$ cat src/rtl/hp1349a_bus_tx.sv
// hp1349a_bus_tx: transmitter side of the HP 1349A LDAV/LRFD four-phase display bus.
// Define HP1349A_TX_FIFO_EN for a 2**FIFO_AW word FIFO; otherwise a single holding register.
module hp1349a_bus_tx #(
    parameter int unsigned SETUP_CYC   = 4,
    parameter int unsigned HOLD_CYC    = 2,
    parameter int unsigned FIFO_AW     = 4,
    parameter int unsigned TIMEOUT_CYC = 50000
) (
    input  logic        clk,
    input  logic        rst_n,
    input  logic        in_valid,
    output logic        in_ready,
    input  logic [14:0] in_data,
    input  logic        err_clr,
    output logic        BUS_LDAV,
    input  logic        BUS_LRFD,
    output logic [14:0] BUS_DATA,
    output logic        busy,
    output logic        timeout_err,
    output logic [15:0] sent_cnt
);

    typedef enum logic [2:0] {
        IDLE,
        WAIT_RFD,
        SETUP,
        STROBE,
        HOLD
    } state_t;

    localparam logic [7:0]  SETUP_LD = 8'(SETUP_CYC);
    localparam logic [7:0]  HOLD_LD  = 8'(HOLD_CYC);
    localparam logic [16:0] TMO_LIM  = 17'(TIMEOUT_CYC);

    state_t      state, state_d;
    logic [1:0]  lrfd_sync;
    logic        lrfd_s;
    logic        ready_en;
    logic        wr_en;
    logic        pop;
    logic        fifo_empty;
    logic [14:0] head_data;
    logic [7:0]  cnt, cnt_d;
    logic [15:0] tcnt, tcnt_d;
    logic        ldav_d;
    logic [14:0] data_d;
    logic [15:0] sent_d;
    logic        err_d;
    logic        unused_bit0;

    // LRFD idles "not ready" through reset so nothing launches before it is seen low.
    always_ff @(posedge clk or negedge rst_n) begin
        if (!rst_n) begin
            lrfd_sync <= 2'b11;
            ready_en  <= 1'b0;
        end else begin
            lrfd_sync <= {lrfd_sync[0], BUS_LRFD};
            ready_en  <= 1'b1;
        end
    end

    assign lrfd_s      = lrfd_sync[1];
    assign wr_en       = in_valid && in_ready;
    assign unused_bit0 = head_data[0];

`ifdef HP1349A_TX_FIFO_EN
    localparam int unsigned       DEPTH   = 1 << FIFO_AW;
    localparam logic [FIFO_AW-1:0] PTR_ONE = 1;
    localparam logic [FIFO_AW:0]   CNT_ONE = 1;

    logic [14:0]        mem [DEPTH];
    logic [FIFO_AW-1:0] wr_ptr, rd_ptr;
    logic [FIFO_AW:0]   count;

    always_ff @(posedge clk or negedge rst_n) begin
        if (!rst_n) begin
            wr_ptr <= '0;
            rd_ptr <= '0;
            count  <= '0;
        end else begin
            if (wr_en)
                wr_ptr <= wr_ptr + PTR_ONE;
            if (pop)
                rd_ptr <= rd_ptr + PTR_ONE;
            case ({wr_en, pop})
                2'b10:   count <= count + CNT_ONE;
                2'b01:   count <= count - CNT_ONE;
                default: count <= count;
            endcase
        end
    end

    always_ff @(posedge clk) begin
        if (wr_en)
            mem[wr_ptr] <= in_data;
    end

    // count never exceeds DEPTH, so its MSB alone marks full.
    assign fifo_empty = (count == '0);
    assign in_ready   = ready_en && !count[FIFO_AW];
    assign head_data  = mem[rd_ptr];
`else
    logic [14:0] hold_reg;
    logic        hold_valid;
    logic        unused_aw;

    always_ff @(posedge clk or negedge rst_n) begin
        if (!rst_n) begin
            hold_reg   <= '0;
            hold_valid <= 1'b0;
        end else if (wr_en) begin
            hold_reg   <= in_data;
            hold_valid <= 1'b1;
        end else if (pop) begin
            hold_valid <= 1'b0;
        end
    end

    assign fifo_empty = !hold_valid;
    assign in_ready   = ready_en && !hold_valid;
    assign head_data  = hold_reg;
    assign unused_aw  = ^FIFO_AW;
`endif

    always_comb begin
        state_d = state;
        cnt_d   = cnt;
        tcnt_d  = tcnt;
        ldav_d  = BUS_LDAV;
        data_d  = BUS_DATA;
        sent_d  = sent_cnt;
        err_d   = timeout_err && !err_clr;
        pop     = 1'b0;
        unique case (state)
            IDLE: begin
                if (!fifo_empty)
                    state_d = WAIT_RFD;
            end
            WAIT_RFD: begin
                if (!lrfd_s) begin
                    pop     = 1'b1;
                    data_d  = {head_data[14:1], 1'b0};
                    cnt_d   = SETUP_LD;
                    state_d = SETUP;
                end
            end
            SETUP: begin
                // The edge that takes the counter to zero is the one that drops LDAV.
                if (cnt <= 8'd1) begin
                    cnt_d   = '0;
                    tcnt_d  = '0;
                    ldav_d  = 1'b0;
                    state_d = STROBE;
                end else begin
                    cnt_d = cnt - 8'd1;
                end
            end
            STROBE: begin
                if (tcnt != '1)
                    tcnt_d = tcnt + 16'd1;
                if (lrfd_s) begin
                    ldav_d  = 1'b1;
                    sent_d  = sent_cnt + 16'd1;
                    cnt_d   = HOLD_LD;
                    state_d = HOLD;
                end else if ((TMO_LIM != '0) && (({1'b0, tcnt} + 17'd1) == TMO_LIM)) begin
                    ldav_d  = 1'b1;
                    err_d   = 1'b1;
                    cnt_d   = HOLD_LD;
                    state_d = HOLD;
                end
            end
            HOLD: begin
                if (cnt <= 8'd1) begin
                    cnt_d   = '0;
                    state_d = IDLE;
                end else begin
                    cnt_d = cnt - 8'd1;
                end
            end
            default: state_d = IDLE;
        endcase
    end

    always_ff @(posedge clk or negedge rst_n) begin
        if (!rst_n) begin
            state       <= IDLE;
            cnt         <= '0;
            tcnt        <= '0;
            BUS_LDAV    <= 1'b1;
            BUS_DATA    <= '0;
            sent_cnt    <= '0;
            timeout_err <= 1'b0;
        end else begin
            state       <= state_d;
            cnt         <= cnt_d;
            tcnt        <= tcnt_d;
            BUS_LDAV    <= ldav_d;
            BUS_DATA    <= data_d;
            sent_cnt    <= sent_d;
            timeout_err <= err_d;
        end
    end

    assign busy = (state != IDLE) || !fifo_empty;

endmodule

$ cat config.mk
export PLATFORM = asap7
export DESIGN_NAME = hp1349a_bus_tx
export DESIGN_NICKNAME = d
export VERILOG_FILES = /design/src/rtl/hp1349a_bus_tx.sv
export SDC_FILE = /design/constraint.sdc
export NUM_CORES = 1
export LEC_CHECK = 0
export ABC_CLOCK_PERIOD_IN_PS = 250
export CAP_MARGIN = 0
export CORE_UTILIZATION = 35
export CORNER = BC
export CTS_CLUSTER_SIZE = 16
export DETAILED_ROUTE_END_ITERATION = 10
export DONT_BUFFER_PORTS = 1
export SETUP_SLACK_MARGIN = 30.0
export SKIP_CTS_REPAIR_TIMING = 1
export SKIP_LAST_GASP = 1
export SLEW_MARGIN = 25
export SYNTH_ARGS = -nofsm -noshare
export SYNTH_HDL_FRONTEND = slang
export SYNTH_SLANG_ARGS = --single-unit
$ cat constraint.sdc
# times in ps, capacitances in fF
create_clock -name clk -period 250 [get_ports clk]
set_clock_uncertainty 5 [all_clocks]
set_input_delay 37.5 -clock clk [delete_from_list [all_inputs] [get_ports clk]]
set_output_delay 37.5 -clock clk [all_outputs]
set_load 10 [all_outputs]
Word-level counts from Yosys, hierarchy flattened
Cells that the tools add are included.

Input bits: 20. Bits in registers: 78. Word-level logic and storage cells: 73.

Bitwise gates (word level): 1. Reductions and logical operators: 18. Equal/unequal tests: 12. Add/subtract/negate cells: 4. Muxes and demuxes: 26. Order comparisons: 1.

Operator list (number): $add 16x1->16 const B (2); $mux 16 (2); $mux 8 (4); $pmux 16 s2 (1); $pmux 8 s3 (1); $mux 3 (6); $add 16x1->17 const B (1); $eq 17x16->1 const B (1); $ne 16x16->1 const B (1); $pmux 3 s5 (1); $mux 1 (10); $ne 2x2->1 const B (5); $reduce_and 3->1 (3); $le 8x1->1 const B (1); $sub 8x1->8 const B (1); $eq 3x2->1 const B (2); $reduce_bool 3->1 (2); $reduce_and 5->1 (1); $reduce_and 2->1 (2); $reduce_bool 2->1 (2); $eq 3x1->1 const B (1); $eq 3x3->1 const B (1); $logic_and 1x1->1 (3); $logic_not 3->1 (1); 6 further kinds (7).

Depth between registers and ports, before layout
Depth in word-level cells: 5. Depth in mapped cells: 9.

Worst setup path before layout
Ideal clock, no wire load.

Path kind: reg-to-reg. From: reg state[1]. To: reg sent_cnt[15]. Stages on the path, launching flop included: 8. Period minus slack after synthesis: 267.2 ps. Data required time: 229.0 ps. Path buffers: 1. Path slack: -17.2 ps. Arrival time: 246.2 ps. Cells stage by stage: DFFASRHQNx1 > BUFx6f > OR4x1 > OR5x1 > OR5x1 > OR5x1 > OR3x1 > XNOR2x1.

Word-level cells in the longest chain between the ends: 2.

RTL lines: from (decl) (line 35) `state_t state, state_d;`; from (signal assigned) (line 195) `state <= state_d;`; $eq 3x2->1 (line 134) `unique case (state)`; $reduce_and 2->1 (no line); to (signal assigned) (line 200) `sent_cnt <= sent_d;`; to (decl) (line 20) `output logic [15:0] sent_cnt`.

No other way between the ends. A chain may end at the register's enable or synchronous reset.

Worst setup path after layout
From: reg lrfd_sync[1]. To: reg sent_cnt[15].

Word-level cells in the longest chain between the ends: 1.

RTL lines: from (decl) (line 36) `logic [1:0] lrfd_sync;`; from (signal assigned) (line 57) `lrfd_sync <= {lrfd_sync[0], BUS_LRFD};`; $reduce_and 2->1 (no line).

No other way between the ends.

==> metrics.md <==
| Metric | Value |
|---|---|
| Share of layout cells above drive strength 1 | `28.65%` |
| Crit Path Class | `reg2reg` |
| Post-Place Cell Area | `64.43 sq um` |
| Reg clk slew, reported paths | `20 ps` |
| FF/Latch Area | `29.19 sq um` |
| DP HPWL | `741.9 microns` |
| Failing checks | `negative hold slack, negative setup slack` |
| Initial Utilization | `35.34%` |
| CTS tree | `built` |
| Delay-heaviest family, CP | `simple AND/OR/NAND/NOR gates` |
| HP Class | `in2async` |
| RSZ-0062 raised after global routing | `true` |
| Overall Power | `2.091 mW` |
| Core Area | `161.7 sq um` |
| Largest net degree at the start of global routing | `78` |
| Cell Chain, Critical Path | `OR4x1, OR5x1, OR5x1, OR5x1, OR3x1, XNOR2x1` |
| Clock Latency Late Sink | `49 ps` |
| Worst setup margin | `-1.533 ps` |
| H-tree levels | `3` |
| Vias in the first global route | `3,545` |
| # port buffers | `0` |
| DRT iter0 DRCs | `94` |
| Congestion Overflow GR | `0` |
| Fin Hold WS | `-0.1430 ps` |
| Syn-to-layout area delta | `23.19%` |
| Most frequent cell after synthesis | `DFFASRHQNx1` |
| Via count | `3,950` |
| WL/cell | `1.721 microns` |
| CP bufs+invs | `0` |
| Post-synth top area cell | `DFFASRHQNx1` |
| Sequential element share of the synthesized area | `51.07%` |
| M3 global-route usage | `11.67%` |
| Critical Path AT | `281 ps` |
| Tot GR Track Use | `5.934%` |
| Final setup viols | `5` |
| Commonest cells post-synth | `DFFASRHQNx1 (77), INVx1 (68), AO21x1 (37), AND3x1 (25), NOR2x1 (22)` |
| Worst setup EP type | `register` |
| M4 Usage GRT | `2.916%` |
| Die Height | `14.78 microns` |
| CP most frequent cell | `OR5x1` |
| WL final | `1.081 mm` |
| P_leak | `34.03 nW` |
| Design area | `70.41 sq um` |
| Post-layout minimum cycle time | `251.5 ps` |
| Die width | `14.78 microns` |
| Multi-input gate area | `24.07 sq um` |
| Vias per std cell | `6.290` |
| Distinct cells, synth | `37` |
| Slowest CP cell | `DFFASRHQNx1` |
| Fmax | `3.976 GHz` |
| Cts bufs inserted | `9` |
| GRT busiest layer | `M2` |
| R2r setup slk | `-2 ps` |
| DRC | `0` |
| Outcome | `finished, violations left` |
| Slew @ Worst Pin | `191.7 ps` |
| GP Congestion | `0.5306` |
| Number of I/O pins | `55` |
| Clk sink count | `77` |
| CP peak stage delay | `45 ps` |
| GRT M2 Usage | `12.68%` |
| Post-Synthesis Cells | `385` |
| Rows | `47` |
| Mapped cell area | `57.15 sq um` |
| Worst ir drop on vdd | `5.874 mV` |
| Fraction of registers with async set/reset | `100.0%` |
| Critical path fanouts, max | `5` |
| Post-synthesis register bit count | `77` |
| First-pass GRT wire length | `1.663 mm` |
| Area contributors post-synth | `DFFASRHQNx1 (51%), AO21x1 (5.7%), INVx1 (5.2%)` |
| Maxcap violations | `0` |
| Worst reg2reg path depth | `6` |
| Pwr Density | `29,710 nW/um^2` |
| CP Launch Type | `register` |
| Synth Warn # | `1` |
| Placed insts | `566` |
| Worst path depth | `6` |
| CP required | `279 ps` |
| Nets@finish | `549` |
| Slew Viols, Final | `0` |
| Maximum clock path buffer count | `2` |
| Synth top area share | `51.07%` |
| Final Non-Filler Cells | `628` |
| Pre-antenna DRT Iters | `3` |
| Ys flop type | `DFFASRHQNx1` |
| Fillers | `781` |
| Post-route ant nets | `0` |
| N_diodes | `0` |
| Endpoints failing hold | `1` |
| Slew Limit Headroom | `40.10%` |
| Avg Synthesized Cell Area | `0.1485 sq um` |
| Die area | `218.4 sq um` |
| Period Utilization, post-route | `100.6%` |
| Root Buffer Master | `BUFx4` |
-- registers in the layout, summed over array words and instances, names as in the netlist --
signal       flops
lrfd_sync        2
BUS_LDAV         1
head_data       14
cnt              8
state            3
ready_en         1
tcnt            16
sent_cnt        16
hold_valid       1
timeout_err      1
BUS_DATA        14
-- cells in the final DEF (no fill, tap or decap), types with 9 or more instances in the layout --
master,netlist,layout
AO21x1,37,37
NOR2x1,22,21
BUFx4,0,9
INVx1,68,68
OR2x2,9,9
OR3x1,12,10
OA21x2,10,10
BUFx2,15,35
AND3x1,25,25
BUFx3,1,32
DFFASRHQNx1,77,77
AOI21x1,16,16
XNOR2x2,15,15
TIEHIx1,1,78
AND2x2,9,9
-- worst reg2reg max path, stage by stage, from the launching register on --
cell and delay, ps:
DFFASRHQNx1 45, OR4x1 32, OR5x1 34, OR5x1 39, OR5x1 43, OR3x1 28
XNOR2x1 11
-- layer usage --
layer | vias to the layer above | wire length, microns
M2 | 2217 | 412
M5 | 0 | 31
M4 | 36 | 100
M6 | 0 | 0
M3 | 198 | 537
M1 | 1499 | -
M7 | - | 0
-- path summary, 6_finish.rpt --
path                              start            to
max                        lrfd_sync[1]  sent_cnt[15]
min                               rst_n       tcnt[9]
max reg2reg                lrfd_sync[1]  sent_cnt[15]
min reg2reg                lrfd_sync[0]  lrfd_sync[1]
max in group asynchronous         rst_n  lrfd_sync[0]
min in group clk               BUS_LRFD  lrfd_sync[0]
-- area by class of cell --
class	instances	share of cell area, %
Tap cell	94	3.893
Sequential cell	77	41.46
Clock buffer	11	1.967
Inverter	68	4.224
Tie cell	79	4.908
Timing Repair Buffer	72	8.677
Multi-Input combinational cell	222	34.19
Clock inverter	5	0.6834
-- metrics by stage --
step / setup WS [ps] / hold slack [ps] / setup TNS [ps] / util, %
after floorplan: -7.931 / 6.708 / -17.04 / -
after global placement: -3.491 / 22.62 / -9.096 / 39.84
after detailed placement: -4.958 / 22.65 / -18.09 / 39.84
after CTS: -8.934 / -31.84 / -53.46 / 40.99
after global routing: -7.487 / -0.01586 / -37.04 / 43.54
final: -1.533 / -0.1430 / -3.671 / 43.54
-- cell families (layout without fill, tap and decap cells) --
| logic type | Yosys count | count (layout) | share of synthesized area [%] |
|---|---|---|---|
| other cells | 2 | 79 | 0.1531 |
| compound gates | 92 | 92 | 17.93 |
| xor+xnor | 16 | 16 | 4.515 |
| flops | 77 | 77 | 51.07 |
| buf+inv | 85 | 156 | 7.526 |
| simple gates | 113 | 114 | 18.80 |
-- power breakdown --
part	internal [mW]	switching (mW)	total [mW]
Sequential	0.580	0.109	0.688
Combinational	0.433	0.636	1.07
Clock	0.155	0.179	0.334
No activity file was read; power rests on OpenSTA's default activity.
